This run uses the ASAP7 PDK with modified .lib files. The gates' delay, capacitance and power values were changed, so the results differ from those of the original ASAP7. The other PDK files (.lef, .gds, wire RC) are unchanged.

===== src/rtl/cpu_seq_ctrl.sv =====
`default_nettype none
// ============================================================================
//  Module      : cpu_seq_ctrl
//  Description : Multi-cycle fetch/decode/execute/memory/write-back sequencer
//                for the 16-bit cpu datapath, with memory-timeout halt.
//  Revision    : 1.0 - initial release
// ============================================================================
module cpu_seq_ctrl #(
  parameter int MEM_TIMEOUT = 15
) (
  input  logic        clk,
  input  logic        rst,
  input  logic        start,
  input  logic [3:0]  opcode,
  input  logic        zero,
  input  logic        mem_ready,
  output logic        ir_we,
  output logic        pc_we,
  output logic [1:0]  pc_src,
  output logic        alu_src,
  output logic [2:0]  alu_op,
  output logic        rf_we,
  output logic        wb_sel,
  output logic        mem_req,
  output logic        mem_we,
  output logic        halted,
  output logic        bus_err,
  output logic        illegal,
  output logic [2:0]  state,
  output logic [15:0] retired
);

  localparam logic [2:0] c_st_idle   = 3'd0;
  localparam logic [2:0] c_st_fetch  = 3'd1;
  localparam logic [2:0] c_st_decode = 3'd2;
  localparam logic [2:0] c_st_exec   = 3'd3;
  localparam logic [2:0] c_st_mem    = 3'd4;
  localparam logic [2:0] c_st_wb     = 3'd5;
  localparam logic [2:0] c_st_halt   = 3'd6;

  localparam logic [3:0] c_op_addi = 4'h6;
  localparam logic [3:0] c_op_lw   = 4'h8;
  localparam logic [3:0] c_op_sw   = 4'h9;
  localparam logic [3:0] c_op_beq  = 4'hA;
  localparam logic [3:0] c_op_jmp  = 4'hB;
  localparam logic [3:0] c_op_halt = 4'hF;

  localparam logic [7:0] c_timeout = 8'(MEM_TIMEOUT);

  logic [2:0]  r_state;
  logic [3:0]  r_op;
  logic [7:0]  r_wait;
  logic [15:0] r_retired;
  logic        r_bus_err;

  logic [2:0]  w_next;
  logic        w_timeout;
  logic        w_retire;
  logic        w_legal;

  assign w_legal = (opcode <= 4'd6) || ((opcode >= c_op_lw) && (opcode <= c_op_jmp)) ||
                   (opcode == c_op_halt);

  always_comb begin
    w_next    = r_state;
    w_timeout = 1'b0;
    w_retire  = 1'b0;
    case (r_state)
      c_st_idle:   if (start) w_next = c_st_fetch;
      c_st_fetch: begin
        // a completion arriving in the same cycle as the limit takes priority
        if (mem_ready) begin
          w_next = c_st_decode;
        end else if (r_wait == c_timeout) begin
          w_next    = c_st_halt;
          w_timeout = 1'b1;
        end
      end
      c_st_decode: begin
        if (opcode == c_op_halt) begin
          w_next = c_st_halt;
        end else if (!w_legal) begin
          w_next   = c_st_fetch;
          w_retire = 1'b1;
        end else begin
          w_next = c_st_exec;
        end
      end
      c_st_exec: begin
        if ((r_op <= 4'd5) || (r_op == c_op_addi)) begin
          w_next = c_st_wb;
        end else if ((r_op == c_op_lw) || (r_op == c_op_sw)) begin
          w_next = c_st_mem;
        end else begin
          w_next   = c_st_fetch;
          w_retire = (r_op == c_op_beq) || (r_op == c_op_jmp);
        end
      end
      c_st_mem: begin
        if (mem_ready) begin
          w_next   = (r_op == c_op_lw) ? c_st_wb : c_st_fetch;
          w_retire = (r_op == c_op_sw);
        end else if (r_wait == c_timeout) begin
          w_next    = c_st_halt;
          w_timeout = 1'b1;
        end
      end
      c_st_wb: begin
        w_next   = c_st_fetch;
        w_retire = 1'b1;
      end
      c_st_halt:   w_next = c_st_halt;
      default:     w_next = c_st_halt;
    endcase
  end

  always_comb begin
    ir_we   = 1'b0;
    pc_we   = 1'b0;
    pc_src  = 2'd0;
    alu_src = 1'b0;
    alu_op  = 3'd0;
    rf_we   = 1'b0;
    wb_sel  = 1'b0;
    mem_req = 1'b0;
    mem_we  = 1'b0;
    halted  = 1'b0;
    illegal = 1'b0;
    case (r_state)
      c_st_fetch: begin
        mem_req = 1'b1;
        ir_we   = mem_ready;
        pc_we   = mem_ready;
      end
      c_st_decode: illegal = !w_legal;
      c_st_exec: begin
        if (r_op <= 4'd5) begin
          alu_op = r_op[2:0];
        end else if (r_op == c_op_beq) begin
          alu_op = 3'd1;
          pc_we  = zero;
          pc_src = 2'd1;
        end else if (r_op == c_op_jmp) begin
          pc_we  = 1'b1;
          pc_src = 2'd2;
        end else begin
          alu_src = 1'b1;
        end
      end
      c_st_mem: begin
        mem_req = 1'b1;
        mem_we  = (r_op == c_op_sw);
      end
      c_st_wb: begin
        rf_we  = 1'b1;
        wb_sel = (r_op == c_op_lw);
      end
      c_st_halt: halted = 1'b1;
      default: ;
    endcase
  end

  always_ff @(posedge clk) begin
    if (rst) begin
      r_state   <= c_st_idle;
      r_op      <= 4'd0;
      r_wait    <= 8'd0;
      r_retired <= 16'd0;
      r_bus_err <= 1'b0;
    end else begin
      r_state <= w_next;
      if (r_state == c_st_decode) r_op <= opcode;
      // any state change restarts the wait count for the next request
      if (w_next != r_state) begin
        r_wait <= 8'd0;
      end else if (mem_req && !mem_ready) begin
        r_wait <= r_wait + 8'd1;
      end
      if (w_retire) r_retired <= r_retired + 16'd1;
      if (w_timeout) r_bus_err <= 1'b1;
    end
  end

  assign state   = r_state;
  assign retired = r_retired;
  assign bus_err = r_bus_err;

endmodule
`default_nettype wire


===== config.mk =====
export PLATFORM = asap7
export DESIGN_NAME = cpu_seq_ctrl
export DESIGN_NICKNAME = d
export VERILOG_FILES = /design/src/rtl/cpu_seq_ctrl.sv
export SDC_FILE = /design/constraint.sdc
export NUM_CORES = 1
export LEC_CHECK = 0
export ABC_CLOCK_PERIOD_IN_PS = 590
export BUFFER_PORTS_ARGS = -buffer_cell BUFx4_ASAP7_75t_R
export CORE_UTILIZATION = 53
export CORNER = WC
export CTS_BUF_LIST = BUFx4_ASAP7_75t_R BUFx8_ASAP7_75t_R
export DETAILED_ROUTE_END_ITERATION = 10
export PLACE_DENSITY = 0.74
export RECOVER_POWER = 50
export SYNTH_ARGS = -nofsm -noshare
export SYNTH_HDL_FRONTEND = slang
export SYNTH_SLANG_ARGS = --single-unit
export TNS_END_PERCENT = 30
export WC_NLDM_LIB_FILES = /design/modified/asap7sc7p5t_AO_RVT_SS_nldm_211120.lib /design/modified/asap7sc7p5t_INVBUF_RVT_SS_nldm_220122.lib /design/modified/asap7sc7p5t_OA_RVT_SS_nldm_211120.lib /design/modified/asap7sc7p5t_SIMPLE_RVT_SS_nldm_211120.lib /design/modified/asap7sc7p5t_SEQ_RVT_SS_nldm_220123.lib

===== constraint.sdc =====
# times in ps, capacitances in fF
create_clock -name clk -period 590 [get_ports clk]
set_clock_uncertainty 15 [all_clocks]
set_input_delay 118 -clock clk [delete_from_list [all_inputs] [get_ports clk]]
set_output_delay 118 -clock clk [all_outputs]
set_load 2 [all_outputs]

===== asap7_excerpts/config.mk =====
# Some lines of asap7/config.mk
# A value set with ?= is a default, which the design's own settings replace.
export DONT_USE_CELLS          = *x1p*_ASAP7* *xp*_ASAP7*
export DONT_USE_CELLS          += SDF* ICG*
export IO_PLACER_H             ?= M4
export IO_PLACER_V             ?= M5
export MIN_ROUTING_LAYER       ?= M2
export MIN_CLK_ROUTING_LAYER   ?= M4
export MAX_ROUTING_LAYER       ?= M7

===== asap7_excerpts/tech.lef =====
# Some lines of asap7/lef/asap7_tech_1x_201209.lef
LAYER M1
  TYPE ROUTING ;
  DIRECTION VERTICAL ;
  PITCH 0.036 ;
  WIDTH 0.018 ;
END M1
LAYER M2
  TYPE ROUTING ;
  DIRECTION HORIZONTAL ;
  WIDTH 0.018 ;
  PITCH 0.045 0.036 ;
END M2
LAYER M3
  TYPE ROUTING ;
  DIRECTION VERTICAL ;
  PITCH 0.036 ;
  WIDTH 0.018 ;
END M3
LAYER M4
  TYPE ROUTING ;
  DIRECTION HORIZONTAL ;
  PITCH 0.048 ;
  WIDTH 0.024 ;
END M4
LAYER M5
  TYPE ROUTING ;
  DIRECTION VERTICAL ;
  PITCH 0.048 ;
  WIDTH 0.024 ;
END M5
LAYER M6
  TYPE ROUTING ;
  DIRECTION HORIZONTAL ;
  PITCH 0.064 ;
  WIDTH 0.032 ;
END M6
LAYER M7
  TYPE ROUTING ;
  DIRECTION VERTICAL ;
  PITCH 0.064 ;
  WIDTH 0.032 ;
  TYPE ROUTING ;
  DIRECTION VERTICAL ;
END M7
# Some lines of asap7/lef/asap7sc7p5t_28_R_1x_220121a.lef
SITE asap7sc7p5t
  CLASS CORE ;
  SIZE 0.054 BY 0.270 ;
END asap7sc7p5t

===== asap7_excerpts/setRC.tcl =====
# Some lines of asap7/setRC.tcl
# kohm/um and fF/um, for estimates until the routed wires are extracted.
set_layer_rc -layer M2 -resistance 4.62311E-02 -capacitance 1.84542E-01
set_layer_rc -layer M3 -resistance 3.63251E-02 -capacitance 1.53955E-01
set_layer_rc -layer M4 -resistance 2.03083E-02 -capacitance 1.89434E-01
set_layer_rc -layer M5 -resistance 1.93005E-02 -capacitance 1.71593E-01
set_layer_rc -layer M6 -resistance 1.18619E-02 -capacitance 1.76146E-01
set_layer_rc -layer M7 -resistance 1.25311E-02 -capacitance 1.47030E-01
set_wire_rc -signal -resistance 3.23151E-02 -capacitance 1.73323E-01
set_wire_rc -clock -resistance 5.13971E-02 -capacitance 1.44549E-01

===== asap7_excerpts/modified/cells.lib =====
/* Modified .lib (not the original ASAP7 values) */
/* An excerpt, not the whole library; the values are the modified ones that the flow read. Cells:
   for some kinds of gate, the type with the most instances after synthesis of the first run. Some
   cells of the worst setup path after layout of the first run are included. Some of that path's
   arcs have their delay table, with only the index points near the path's slews and loads. Further
   tables are examples, with their first few index points only. All files have the units and
   conditions of the first. Everything else is left out. */
/* /design/modified/asap7sc7p5t_AO_RVT_SS_nldm_211120.lib (modified) */
library (asap7sc7p5t_AO_RVT_SS_nldm_211120) {
  delay_model : table_lookup;
  capacitive_load_unit (1,ff);
  leakage_power_unit : "1pW";
  time_unit : "1ps";
  voltage_unit : "1V";
  nom_voltage : 0.63;
  lu_table_template (delay_template_7x7_x1) {
    variable_1 : input_net_transition;
    variable_2 : total_output_net_capacitance;
  }
  cell (AO21x1_ASAP7_75t_R) {
    area : 0.08748;
    leakage_power () {
      value : 893.519;
    }
    pin (Y) {
      direction : output;
      function : "(A1 * A2) + (B)";
      timing () {
        related_pin : "A1";
        timing_sense : positive_unate;
        timing_type : combinational;
        cell_rise (delay_template_7x7_x1) {
          index_1 ("5, 10, 20");
          index_2 ("0.72, 1.44");
          values ( \
            "16.6807, 20.2302", \
            "17.5343, 21.0859", \
            "19.1852, 22.7137" \
          );
        }
      }
    }
    pin (A1) {
      direction : input;
      capacitance : 0.596827;
    }
    pin (A2) {
      direction : input;
      capacitance : 0.612772;
    }
    pin (B) {
      direction : input;
      capacitance : 0.613804;
    }
  }
}
/* /design/modified/asap7sc7p5t_INVBUF_RVT_SS_nldm_220122.lib (modified) */
library (asap7sc7p5t_INVBUF_RVT_SS_nldm_211120) {
  lu_table_template (delay_template_7x7_x1) {
    variable_1 : input_net_transition;
    variable_2 : total_output_net_capacitance;
  }
  power_lut_template (power_template_7x7_x1) {
    variable_1 : input_transition_time;
    variable_2 : total_output_net_capacitance;
  }
  cell (BUFx2_ASAP7_75t_R) {
    area : 0.0729;
    leakage_power () {
      value : 1546.44;
    }
    pin (Y) {
      direction : output;
      function : "A";
    }
    pin (A) {
      direction : input;
      capacitance : 0.65845;
    }
  }
  cell (BUFx3_ASAP7_75t_R) {
    area : 0.08748;
    pin (Y) {
      direction : output;
      function : "A";
      timing () {
        related_pin : "A";
        timing_sense : positive_unate;
        timing_type : combinational;
        cell_fall (delay_template_7x7_x1) {
          index_1 ("40, 80");
          index_2 ("2.88, 5.76, 11.52, 23.04");
          values ( \
            "48.484, 55.2944, 67.2904, 89.8741", \
            "61.5847, 68.6934, 80.9573, 103.673" \
          );
        }
      }
    }
    pin (A) {
      direction : input;
      capacitance : 0.764019;
    }
  }
  cell (BUFx4_ASAP7_75t_R) {
    area : 0.10206;
    pin (Y) {
      direction : output;
      function : "A";
      timing () {
        related_pin : "A";
        timing_sense : positive_unate;
        timing_type : combinational;
        cell_rise (delay_template_7x7_x1) {
          index_1 ("10, 20, 40");
          index_2 ("2.88, 5.76, 11.52");
          values ( \
            "42.2917, 49.4824, 61.849", \
            "46.6536, 53.8274, 66.1793", \
            "55.8712, 63.0006, 75.3472" \
          );
        }
      }
    }
    pin (A) {
      direction : input;
      capacitance : 0.664801;
    }
  }
  cell (INVx1_ASAP7_75t_R) {
    area : 0.04374;
    leakage_power () {
      value : 523.297;
    }
    pin (Y) {
      direction : output;
      function : "!A";
      timing () {
        related_pin : "A";
        timing_sense : negative_unate;
        timing_type : combinational;
        cell_rise (delay_template_7x7_x1) {
          index_1 ("20, 40, 80");
          index_2 ("1.44, 2.88");
          values ( \
            "24.2348, 35.4719", \
            "32.4597, 44.656", \
            "43.5618, 60.408" \
          );
        }
      }
      internal_power () {
        related_pin : "A";
        rise_power (power_template_7x7_x1) {
          index_1 ("5, 10, 20");
          index_2 ("0.72, 1.44, 2.88");
          values ( \
            "0.0958784, 0.0973585, 0.0984107", \
            "0.0931376, 0.0952473, 0.0964876", \
            "0.0899971, 0.0914557, 0.09301" \
          );
        }
      }
    }
    pin (A) {
      direction : input;
      capacitance : 0.752396;
    }
  }
}
/* /design/modified/asap7sc7p5t_OA_RVT_SS_nldm_211120.lib (modified) */
library (asap7sc7p5t_OA_RVT_SS_nldm_211120) {
  lu_table_template (delay_template_7x7_x1) {
    variable_1 : input_net_transition;
    variable_2 : total_output_net_capacitance;
  }
  cell (OAI21x1_ASAP7_75t_R) {
    area : 0.11664;
    leakage_power () {
      value : 1298.26;
    }
    pin (Y) {
      direction : output;
      function : "(!A1 * !A2) + (!B)";
      timing () {
        related_pin : "A1";
        timing_sense : negative_unate;
        timing_type : combinational;
        cell_rise (delay_template_7x7_x1) {
          index_1 ("5, 10, 20");
          index_2 ("0.72, 1.44, 2.88");
          values ( \
            "9.97399, 13.0603, 19.1381", \
            "10.9051, 13.9768, 20.0983", \
            "12.9019, 15.9813, 22.114" \
          );
        }
      }
    }
    pin (A1) {
      direction : input;
      capacitance : 1.18248;
    }
    pin (A2) {
      direction : input;
      capacitance : 1.00552;
    }
    pin (B) {
      direction : input;
      capacitance : 1.34269;
    }
  }
}
/* /design/modified/asap7sc7p5t_SIMPLE_RVT_SS_nldm_211120.lib (modified) */
library (asap7sc7p5t_SIMPLE_RVT_SS_nldm_211120) {
  lu_table_template (delay_template_7x7_x1) {
    variable_1 : input_net_transition;
    variable_2 : total_output_net_capacitance;
  }
  power_lut_template (power_template_7x7_x1) {
    variable_1 : input_transition_time;
    variable_2 : total_output_net_capacitance;
  }
  cell (AND3x1_ASAP7_75t_R) {
    area : 0.08748;
    leakage_power () {
      value : 1100.69;
    }
    pin (Y) {
      direction : output;
      function : "(A * B * C)";
      timing () {
        related_pin : "B";
        timing_sense : positive_unate;
        timing_type : combinational;
        cell_rise (delay_template_7x7_x1) {
          index_1 ("40, 80, 160");
          index_2 ("0.72, 1.44, 2.88");
          values ( \
            "37.4505, 42.6506, 51.7629", \
            "44.2536, 49.6733, 58.9961", \
            "54.402, 60.0169, 69.5017" \
          );
        }
      }
    }
    pin (A) {
      direction : input;
      capacitance : 0.696808;
    }
    pin (B) {
      direction : input;
      capacitance : 0.649139;
    }
    pin (C) {
      direction : input;
      capacitance : 0.648136;
    }
  }
  cell (NAND2x1_ASAP7_75t_R) {
    area : 0.08748;
    leakage_power () {
      value : 591.542;
    }
    pin (Y) {
      direction : output;
      function : "(!A) + (!B)";
      timing () {
        related_pin : "A";
        timing_sense : negative_unate;
        timing_type : combinational;
        cell_rise (delay_template_7x7_x1) {
          index_1 ("5, 10, 20");
          index_2 ("0.72, 1.44, 2.88");
          values ( \
            "13.1337, 17.2982, 25.4518", \
            "14.5763, 18.7766, 26.964", \
            "17.6803, 21.8551, 30.0428" \
          );
        }
      }
    }
    pin (A) {
      direction : input;
      capacitance : 1.10063;
    }
    pin (B) {
      direction : input;
      capacitance : 1.10009;
    }
  }
  cell (NOR2x1_ASAP7_75t_R) {
    area : 0.08748;
    leakage_power () {
      value : 635.689;
    }
    pin (Y) {
      direction : output;
      function : "(!A * !B)";
      timing () {
        related_pin : "A";
        timing_sense : negative_unate;
        timing_type : combinational;
        cell_rise (delay_template_7x7_x1) {
          index_1 ("5, 10, 20");
          index_2 ("0.72, 1.44, 2.88");
          values ( \
            "9.4824, 12.6445, 18.8996", \
            "10.5922, 13.7778, 20.0586", \
            "12.5135, 15.7228, 22.0419" \
          );
        }
      }
    }
    pin (A) {
      direction : input;
      capacitance : 1.19406;
    }
    pin (B) {
      direction : input;
      capacitance : 1.21368;
    }
  }
  cell (OR3x1_ASAP7_75t_R) {
    area : 0.08748;
    leakage_power () {
      value : 600.87;
    }
    pin (Y) {
      direction : output;
      function : "(A) + (B) + (C)";
      timing () {
        related_pin : "C";
        timing_sense : positive_unate;
        timing_type : combinational;
        cell_fall (delay_template_7x7_x1) {
          index_1 ("10, 20, 40");
          index_2 ("2.88, 5.76, 11.52");
          values ( \
            "45.9117, 57.9928, 80.3135", \
            "47.4546, 59.5296, 81.8641", \
            "50.2893, 62.3941, 84.7064" \
          );
        }
      }
      internal_power () {
        related_pin : "C";
        rise_power (power_template_7x7_x1) {
          index_1 ("5, 10, 20");
          index_2 ("0.72, 1.44");
          values ( \
            "0.0622109, 0.0644423", \
            "0.0609675, 0.0631995", \
            "0.057918, 0.0597968" \
          );
        }
      }
    }
    pin (A) {
      direction : input;
      capacitance : 0.631556;
    }
    pin (B) {
      direction : input;
      capacitance : 0.587538;
    }
    pin (C) {
      direction : input;
      capacitance : 0.588138;
    }
  }
  cell (XNOR2x2_ASAP7_75t_R) {
    area : 0.16038;
    leakage_power () {
      value : 2558.37;
    }
    pin (Y) {
      direction : output;
      function : "(A * B) + (!A * !B)";
      timing () {
        related_pin : "A";
        timing_sense : positive_unate;
        timing_type : combinational;
        when : "B";
        cell_rise (delay_template_7x7_x1) {
          index_1 ("5, 10");
          index_2 ("1.44, 2.88");
          values ( \
            "21.5914, 25.576", \
            "22.4874, 26.4735" \
          );
        }
      }
    }
    pin (A) {
      direction : input;
      capacitance : 0.965344;
    }
    pin (B) {
      direction : input;
      capacitance : 0.918906;
    }
  }
}
/* /design/modified/asap7sc7p5t_SEQ_RVT_SS_nldm_220123.lib (modified) */
library (asap7sc7p5t_SEQ_RVT_SS_nldm_220123) {
  lu_table_template (delay_template_7x7) {
    variable_1 : input_net_transition;
    variable_2 : total_output_net_capacitance;
  }
  power_lut_template (passive_power_template_7x1) {
    variable_1 : input_transition_time;
  }
  cell (DFFHQNx1_ASAP7_75t_R) {
    area : 0.2916;
    leakage_power () {
      value : 2550.07;
    }
    pin (QN) {
      direction : output;
      function : "IQN";
      timing () {
        related_pin : "CLK";
        timing_sense : non_unate;
        timing_type : rising_edge;
        cell_fall (delay_template_7x7) {
          index_1 ("20, 40");
          index_2 ("2.88, 5.76");
          values ( \
            "91.93, 110.22", \
            "98.4874, 116.781" \
          );
        }
      }
    }
    pin (CLK) {
      direction : input;
      capacitance : 0.446638;
      internal_power () {
        when : "(!D * !QN)";
        fall_power (passive_power_template_7x1) {
          index_1 ("5, 10");
          values ( \
            "0.43325, 0.431231" \
          );
        }
      }
    }
    pin (D) {
      direction : input;
      capacitance : 0.524726;
    }
    ff (IQN,IQNN) {
      clocked_on : "CLK";
      next_state : "!D";
    }
  }
}

Results with the modified .lib:
# --- Cells and area after synthesis of the first run, for the excerpt's cell types ---
synth_cell_usage:
  columns: ["cell", "n", "total_area_um2"]
  rows:
  - ["DFFHQNx1", 32, 9.331]
  - ["INVx1", 30, 1.312]
  - ["OR3x1", 17, 1.487]
  - ["AND3x1", 14, 1.225]
  - ["AO21x1", 12, 1.050]
  - ["NOR2x1", 11, 0.962]
  - ["OAI21x1", 10, 1.166]
  - ["NAND2x1", 10, 0.875]
  - ["BUFx2", 8, 0.583]
  - ["XNOR2x2", 6, 0.962]
  - ["types not in the excerpt (28)", 85, 10.541]
  - ["all cells", 235, 29.495]

# --- Cell delays on the worst setup path of the routed design of the first run ---
# Extracted parasitics: loads include the wires, and delays are computed at the effective capacitance, not at the whole load.
layout_path_start:
  path_kind: "register to output"
  launch_clk_at_ps: 98.2
layout_path_arcs:
  columns: ["cell", "pins", "edge_in_out", "wire_delay_in_ps", "input_slew_ps", "fanout", "load_fF", "arc_delay_ps", "out_arrival_ps"]
  rows:
  - ["DFFHQNx1", "CLK to QN", "rise to fall", 0.0, 36.6, 4, 4.83, 109.4, 207.6]
  - ["BUFx3", "A to Y", "fall to fall", 0.7, 74.1, 8, 6.47, 68.0, 276.4]
  - ["OR3x1", "C to Y", "fall to fall", 0.6, 37.5, 3, 3.11, 50.8, 327.8]
  - ["INVx1", "A to Y", "fall to rise", 0.3, 35.0, 2, 1.82, 33.4, 361.5]
  - ["AND3x1", "B to Y", "rise to rise", 0.2, 42.4, 1, 0.80, 38.4, 400.1]
  - ["BUFx4", "A to Y", "rise to rise", 0.0, 20.6, 1, 2.41, 45.7, 445.8]
layout_capture:
  arrival_time_ps: 446.0
  t_required_ps: 457.0
  slack_ps: 11.0

Results with the modified .lib:
==> results.cfg, run 1 <==
[logic_synthesis]
yosysWarnings = 1
syn_avg_cell_area_um2 = 0.126
synth_area_um2 = 29.5
yosysUniqueCellTypes = 38
synth_fp_nets = 244
synth_cells = 235
synthFlopType = DFFHQNx1
yosysSeqAreaShare = 0.316
async_flop_share = 0
synth_seq_cells = 32

[timing]
fmax_mhz = 1730
finalSetupViolations = 0
slew_violations = 0
layout_min_cycle_time_ps = 579
finalHoldViolCount = 0
finalCritPeriodShare = 0.981
worst_pin_slew_ps = 133
layout_setup_ws_ps = 11.0
rsz0062_at_grt = true
hold_ws_ps = 35.1
relSlewSlack = 0.585

[setup_path]
cp-start-kind = flip-flop
critPathMaxFanout = 8
path_class = reg2out
endpoint_kind = output pin
crit_required_ps = 457
crit_arrival_ps = 446

[place]
port_buffers = 42
place.gp.congestion = 0.541
dp_slack_ps = 77.7
hpwl_um = 422
placed_cell_area_um2 = 34.5

[cts]
root_buffer = BUFx4
path_clk_slew_ps = 39
clockBufferDepth = 2
htree_levels = 2
clock-sinks = 32
cts_made_buffers = 5
cts_tree = built
insertion_delay_ps = 99

[floorplanning]
die_x_um = 9.46
core_um2 = 53.9
dieArea_um2 = 89.5
initial_core_util = 0.547
die_h_um = 9.46
pin_count = 43
num_rows = 27

[global_routing]
grt_pass1_wl_um = 893
grt_use_m3 = 0.146
grt_overflow = 0
use_m4 = 0.0412
grt_max_degree = 13
grtUsagem2 = 0.164
grt_usage = 0.0775
grt_pass1_vias = 2035
grt.busiest_layer = M2

[final_layout]
diodes = 0
n_fill_cell = 293
drive_gt1_frac = 0.389
area_growth_pct = 19.8
nets = 288
postLayoutCellArea_um2 = 35.3
fin_util = 0.655

[route]
ant_nets = 0
wl_m2_um = 220
drc_errors = 0
drt-total-wl_um = 555
via_per_inst = 6.70
post_drt_wl_per_cell_um = 1.66
wl_m4_um = 60
wl_m3_um = 254
vias = 2237
drt_iter0_drc = 29
drt-pass1-iter-count = 3

[power]
ir_drop_uv = 739
leakage_nw = 392
power_mw = 0.110
power_density_nw_per_um2 = 3110

[hold_path]
worst_hold_path_type = in2reg

[job]
drv_cap = 0

[run_status]
status = completed
## cells in the final DEF, fill, tap and decap left out, drive strengths merged, types with 2 or more instances in the layout
master and instances:
AND2 10, AND3 17, AND4 3, AND5 8, AO21 12, AO22 2, AO31 2, AOI21 5
AOI211 2, BUF 53, DFFHQN 32, INV 36, NAND2 10, NOR2 11, NOR3 3, OA21 4
OA211 7, OA31 2, OAI21 10, OR2 8, OR3 17, OR4 4, OR5 6, XNOR2 6
XOR2 5
## final timing paths
check	from	end	slack, ps	cells after the start
setup / recovery	state[2]	wb_sel	11	5
hold / removal	rst	state[1]	35	2
setup reg to reg	state[0]	r_wait[7]	70	7
hold reg to reg	retired[9]	retired[9]	65	1
## layout make-up
class | count | area [um2] | share of cell area
multi-input combinational | 159 | 17.4 | 0.492
sequential | 32 | 9.35 | 0.265
timing repair buffer | 48 | 4.74 | 0.134
inverter | 33 | 1.63 | 0.0462
tap | 54 | 1.57 | 0.0446
clock buffer | 5 | 0.510 | 0.0144
clock inverter | 3 | 0.146 | 0.00413
## sequential cells by signal, indices dropped and copies added (netlist names)
signal	flops
bus_err	1
retired	16
r_op	4
state	3
r_wait	8
## stage by stage
step                setup TNS [ps]  instances
global route                 -6.30        334
detailed placement               0        325
global placement                 0        325
CTS                              0        333
finish                           0        334
floorplan                        0        235
## metal layers
layer,up-vias,part of all wire
M1,915,-
M2,1184,0.40
M3,111,0.46
M4,27,0.11
M5,0,0.036
M6,0,0
M7,-,0
## cell families (layout without fill, tap and decap cells)
| logic type | count (synthesis) | count (layout) | share of synthesized area |
|---|---|---|---|
| AOI/OAI and AO/OA | 50 | 50 | 0.210 |
| and+or+nand+nor | 98 | 98 | 0.320 |
| xor gates and xnor gates | 11 | 11 | 0.0598 |
| DFF | 32 | 32 | 0.316 |
| buffers and inverters | 44 | 89 | 0.0944 |
## critical path: stages, from the launching register on
cell,delay [ps]
DFFHQNx1,109
BUFx3,68
OR3x1,51
INVx1,33
AND3x1,38
BUFx4,46
## synthesized netlist by cell type (8+ instances only)
library cell | n | area (um2)
OR3x1 | 17 | 1.49
AND5x1 | 8 | 0.933
OAI21x1 | 10 | 1.17
INVx1 | 30 | 1.31
AO21x1 | 12 | 1.05
NAND2x1 | 10 | 0.875
NOR2x1 | 11 | 0.962
AND2x2 | 10 | 0.875
BUFx2 | 8 | 0.583
DFFHQNx1 | 32 | 9.33
OR2x2 | 8 | 0.700
AND3x1 | 14 | 1.22
## repair_timing
| action | CTS | global route |
|---|---|---|
| endpoints found under the setup margin | 3 | 4 |
| resized for setup | 2 | 3 |
| hold buffers | 0 | 0 |
| pin swaps | 0 | 0 |
| setup buffers | 0 | 1 |
## power by group
group          switching [mW]  total [mW]  internal, mW
clock network          0.0183      0.0315        0.0133
logic                  0.0146      0.0256        0.0107
registers             0.00266      0.0528        0.0501
Note: power is estimated with default switching activity, not from simulation.
==> inputs of run 2 (changes only) <==
--- a/constraint.sdc
+++ b/constraint.sdc
@@ -4,3 +4,3 @@
 set_input_delay 118 -clock clk [delete_from_list [all_inputs] [get_ports clk]]
 set_output_delay 118 -clock clk [all_outputs]
-set_load 2 [all_outputs]
+set_load 1 [all_outputs]
Results with the modified .lib:
==> results.cfg, run 2 (synthesis gave the netlist of run 1 again) <==
[final_layout]
nets = 290
drive_gt1_frac = 0.394
largest_reg_flops = 16
diodes = 0
n_fill_cell = 323
fin_util = 0.657
area_growth_pct = 20.2
final_common_cell = BUFx4
most-common-layout-cells = BUFx4, DFFHQNx1, INVx1, OR3x1, AND3x1

[timing]
layout_setup_ws_ps = 13.0
slew_violations = 0
relSlewSlack = 0.604
worst_pin_slew_ps = 127
finalHoldViolCount = 0
finalCritPeriodShare = 0.978
hold_ws_ps = 35.6
rsz0062_at_grt = true
fmax_mhz = 1730
finalSetupViolations = 0
layout_min_cycle_time_ps = 577

[floorplanning]
die_x_um = 9.46
dieArea_um2 = 89.5
initial_core_util = 0.547
num_rows = 27
pin_count = 43
core_um2 = 53.9
die_h_um = 9.46

[route]
via_per_inst = 6.70
ant_nets = 0
vias = 2250
drt-pass1-iter-count = 4
drt_iter0_drc = 36
drt-total-wl_um = 563
post_drt_wl_per_cell_um = 1.68
drc_errors = 0

[global_routing]
grt_usage = 0.0792
grt_pass1_wl_um = 913
grt_pass1_vias = 2098
grt_max_degree = 13
grt_overflow = 0

[cts]
htree_levels = 2
insertion_delay_ps = 99
clock-sinks = 32
clockBufferDepth = 2
hold_buffers = 0
root_buffer = BUFx4
cts_tree = built
path_clk_slew_ps = 38
cts_made_buffers = 5

[setup_path]
critPathMaxFanout = 9
rrSetupSlack_ps = 78
crit_arrival_ps = 444
cp-start-kind = flip-flop
endpoint_kind = output pin
slowest_stage = DFFHQNx1
r2r_cells = 7
timing.rr.start = state[0]
r2r_end = r_wait[7]
max_stage_delay_ps = 105
path_cells = INVx2, OR3x1, NOR2x1, AND2x2, OR2x2, BUFx4
critPathCapture = alu_op[0]
path_class = reg2out
crit_start = state[2]
crit_required_ps = 457

[hold_path]
min_path_cells = 2
worst_hold_path_type = in2reg

[power]
power_density_nw_per_um2 = 3100
leakage_nw = 392
power_mw = 0.110
ir_drop_uv = 779

[place]
hpwl_um = 426
dp_slack_ps = 80.1
port_buffers = 42
place.gp.congestion = 0.543

[job]
drv_cap = 0

[run_status]
status = completed
run 2: changes by cell type in the layout (fill, tap and decap cells not counted):
cell / previous run / this run
INVx3: 2 / 1
BUFx2: 5 / 8
INVx2: 3 / 4
BUFx3: 1 / 0
run 2: stage by stage:
stage,instance area (um2),std cells,TNS [ps]
after global routing,35.4,336,-2.23
after global placement,34.5,325,0
final,35.4,336,0
after CTS,35.2,333,0
after floorplan,29.5,235,0
after detailed placement,34.5,325,0
run 2: layout make-up:
type	instances	area, um2	area share
multi-input cells	159	17.4	0.490
flip-flops and latches	32	9.35	0.264
repair buffers	50	4.87	0.137
inverters	33	1.62	0.0457
well taps	54	1.57	0.0444
clock buffers	5	0.510	0.0144
clock inverters	3	0.146	0.00411
run 2: how the worst min path moves through the flow:
stage | from | to | slack (ps)
after detailed placement | retired[9] | retired[9] | 68
final | rst | state[1] | 36
after global routing | rst | state[1] | 31
after CTS | rst | state[1] | 34
after floorplan | retired[9] | retired[9] | 62
after global placement | retired[9] | retired[9] | 66
run 2: power breakdown:
| group | internal (mW) | switching (mW) | leakage [nW] |
|---|---|---|---|
| registers | 0.0501 | 0.00270 | 66.0 |
| clock network | 0.0133 | 0.0182 | 7.81 |
| logic | 0.0110 | 0.0142 | 318 |
run 2: worst max-delay path: cells and delay by family (launching register included):
| kind | cells | cell delay [ps] |
|---|---|---|
| DFF | 1 | 105 |
| and+or+nand+nor | 4 | 132 |
| buffers and inverters | 2 | 106 |
run 2: per-layer routing:
layer | GRT usage | up-vias | share of wire | wire [um]
M1 | - | 919 | - | -
M5 | 0.0319 | 0 | 0.034 | 19
M7 | 0 | - | 0 | 0
M4 | 0.0333 | 25 | 0.096 | 54
M6 | 0 | 0 | 0 | 0
M3 | 0.151 | 130 | 0.47 | 265
M2 | 0.172 | 1176 | 0.40 | 223
run 2: repair_timing:
action | CTS | global route
setup buffers | 0 | 3
endpoints found under the setup margin | 3 | 2
resized for setup | 2 | 1
hold endpoints to repair | 0 | 0
==> inputs of run 3 (changes only) <==
ABC_AREA = 1   (was not set)
PLACE_DENSITY = 0.73   (was 0.74)
Results with the modified .lib:
==> results.cfg, run 3 <==
[final_layout]
fin_util = 0.637
area_growth_pct = 16.8
nets = 336
drive_gt1_frac = 0.381
instances_no_fill = 386
largest_reg_flops = 16
most-common-layout-cells = BUFx4, INVx1, NOR2x1, OA21x2, DFFHQNx1
final_common_cell = BUFx4
diodes = 0
postLayoutCellArea_um2 = 39.8

[power]
combPwrFrac = 0.282
leakage_nw = 429
power.share.clock = 0.276
power_density_nw_per_um2 = 3080
ir_drop_uv = 1090
switching_share = 0.363
p_seq_frac = 0.443
switching_power_mw = 0.0447
p_int_mw = 0.0778
power_mw = 0.123

[route]
post_drt_wl_per_cell_um = 1.51
via_per_inst = 6.15
drc_errors = 0
vias = 2373
drt_iter0_drc = 13
drt-pass1-iter-count = 2
drt-total-wl_um = 581
ant_nets = 0

[floorplanning]
pin_count = 43
num_rows = 29
core_um2 = 62.6
die_x_um = 10.0
initial_core_util = 0.545
dieArea_um2 = 100
die_h_um = 10.0

[timing]
layout_setup_ws_ps = 19.5
worst_pin_slew_ps = 138
fmax_mhz = 1750
finalSetupViolations = 0
tns_ps = 0
finalHoldViolCount = 0
rsz0062_at_grt = false
finalCritPeriodShare = 0.967
relSlewSlack = 0.569
hold_ws_ps = 41.7
slew_violations = 0
layout_min_cycle_time_ps = 570

[job]
drv_cap = 0

[setup_path]
timing.rr.start = state[2]
endpoint_kind = output pin
r2r_cells = 8
cpMostUsedCell = OR3x1
rrSetupSlack_ps = 50
path_class = reg2out
r2r_end = retired[7]
slowest_stage = DFFHQNx2
critPathMaxFanout = 6
crit_arrival_ps = 437
crit_required_ps = 457
cp-start-kind = flip-flop
path_cells = OR3x1, OR3x1, NOR2x1, AO21x1, BUFx4
max_stage_delay_ps = 137

[logic_synthesis]
yosys-top-cells-count = INVx1, NOR2x1, OA21x2, DFFHQNx1, NAND2x1
synthFlopType = DFFHQNx1
yosys.area.top_type = DFFHQNx1
yosysUniqueCellTypes = 30
synth_fp_nets = 292
synth_area_leaders = DFFHQNx1, OA21x2, NOR2x1
yosysWarnings = 1
yosysMostFrequentCell = INVx1
synth_cells = 283
async_flop_share = 0
synth_area_um2 = 34.1
synth_seq_cells = 32
yosysSeqAreaShare = 0.274
synth_top_cell_area_share = 0.274
syn_avg_cell_area_um2 = 0.121

[global_routing]
grt_max_degree = 19
grt_usage = 0.0755
grt_overflow = 0
grt_pass1_vias = 2290
grt_pass1_wl_um = 988

[cts]
clockBufferDepth = 2
cts_made_buffers = 5
root_buffer = BUFx4
insertion_delay_ps = 99
htree_levels = 2
hold_buffers = 0
clock-sinks = 32
cts_tree = built
path_clk_slew_ps = 38

[place]
dp_cells = 377
dp_slack_ps = 56.9
placed_cell_area_um2 = 39.1
place.gp.congestion = 0.569
port_buffers = 42
hpwl_um = 465

[hold_path]
hp-start = rst
holdPathEnd = retired[15]
worst_hold_path_type = in2reg
min_path_cells = 2

[run_status]
status = completed
-- run 3: layer usage --
metal	wire, um	vias up	GRT usage
M2	235	1259	0.168
M4	38	33	0.0233
M3	283	83	0.150
M1	-	998	-
M7	0	-	0
M5	24	0	0.0260
M6	0	0	0
-- run 3: layout make-up --
class,instances,area [um2]
Clock buffer,6,0.612
Clock inverter,2,0.117
Fill cell,374,22.7
Inverter,43,2.07
Multi-Input combinational cell,200,21.5
Sequential cell,32,9.37
Tap cell,58,1.69
Timing Repair Buffer,45,4.51
-- run 3: worst max-delay path, delay by kind of cell, from the launching register on --
family / cells / cell delay [ps]
buf+inv: 1 / 39
compound gates: 1 / 18
simple gates: 3 / 144
flops: 1 / 137
-- run 3: power by group through the flow --
stage	sequential (mW)	clock (mW)	combinational, mW
global placement	0.0567	0	0.0348
CTS	0.0543	0.0345	0.0354
finish	0.0544	0.0339	0.0346
floorplan	0.0545	0	0.0331
detailed placement	0.0567	0	0.0348
global route	0.0546	0.0359	0.0363
-- run 3: logic make-up (layout without fill, tap and decap cells) --
kind of cell,count (synthesis),in the layout,synth area share
xor gates and xnor gates,12,12,0.0564
DFF,32,32,0.274
buffers and inverters,51,96,0.0953
AOI/OAI and AO/OA,77,77,0.244
and+or+nand+nor,111,111,0.331
-- run 3: timing repair --
action | CTS | global route
setup buffers | 1 | 0
endpoints found under the setup margin | 7 | 3
gates resized for setup | 1 | 2
-- run 3: how the worst max path moves through the flow --
| stage | startpoint | end | slack [ps] | depth (start not counted) |
|---|---|---|---|---|
| floorplan | state[2] | alu_op[0] | 146 | 7 |
| global placement | state[2] | alu_op[0] | 62 | 6 |
| CTS | state[1] | alu_op[0] | 3 | 5 |
| finish | state[1] | alu_op[0] | 20 | 5 |
| global route | state[0] | alu_op[0] | 5 | 5 |
| detailed placement | state[2] | alu_op[0] | 57 | 6 |
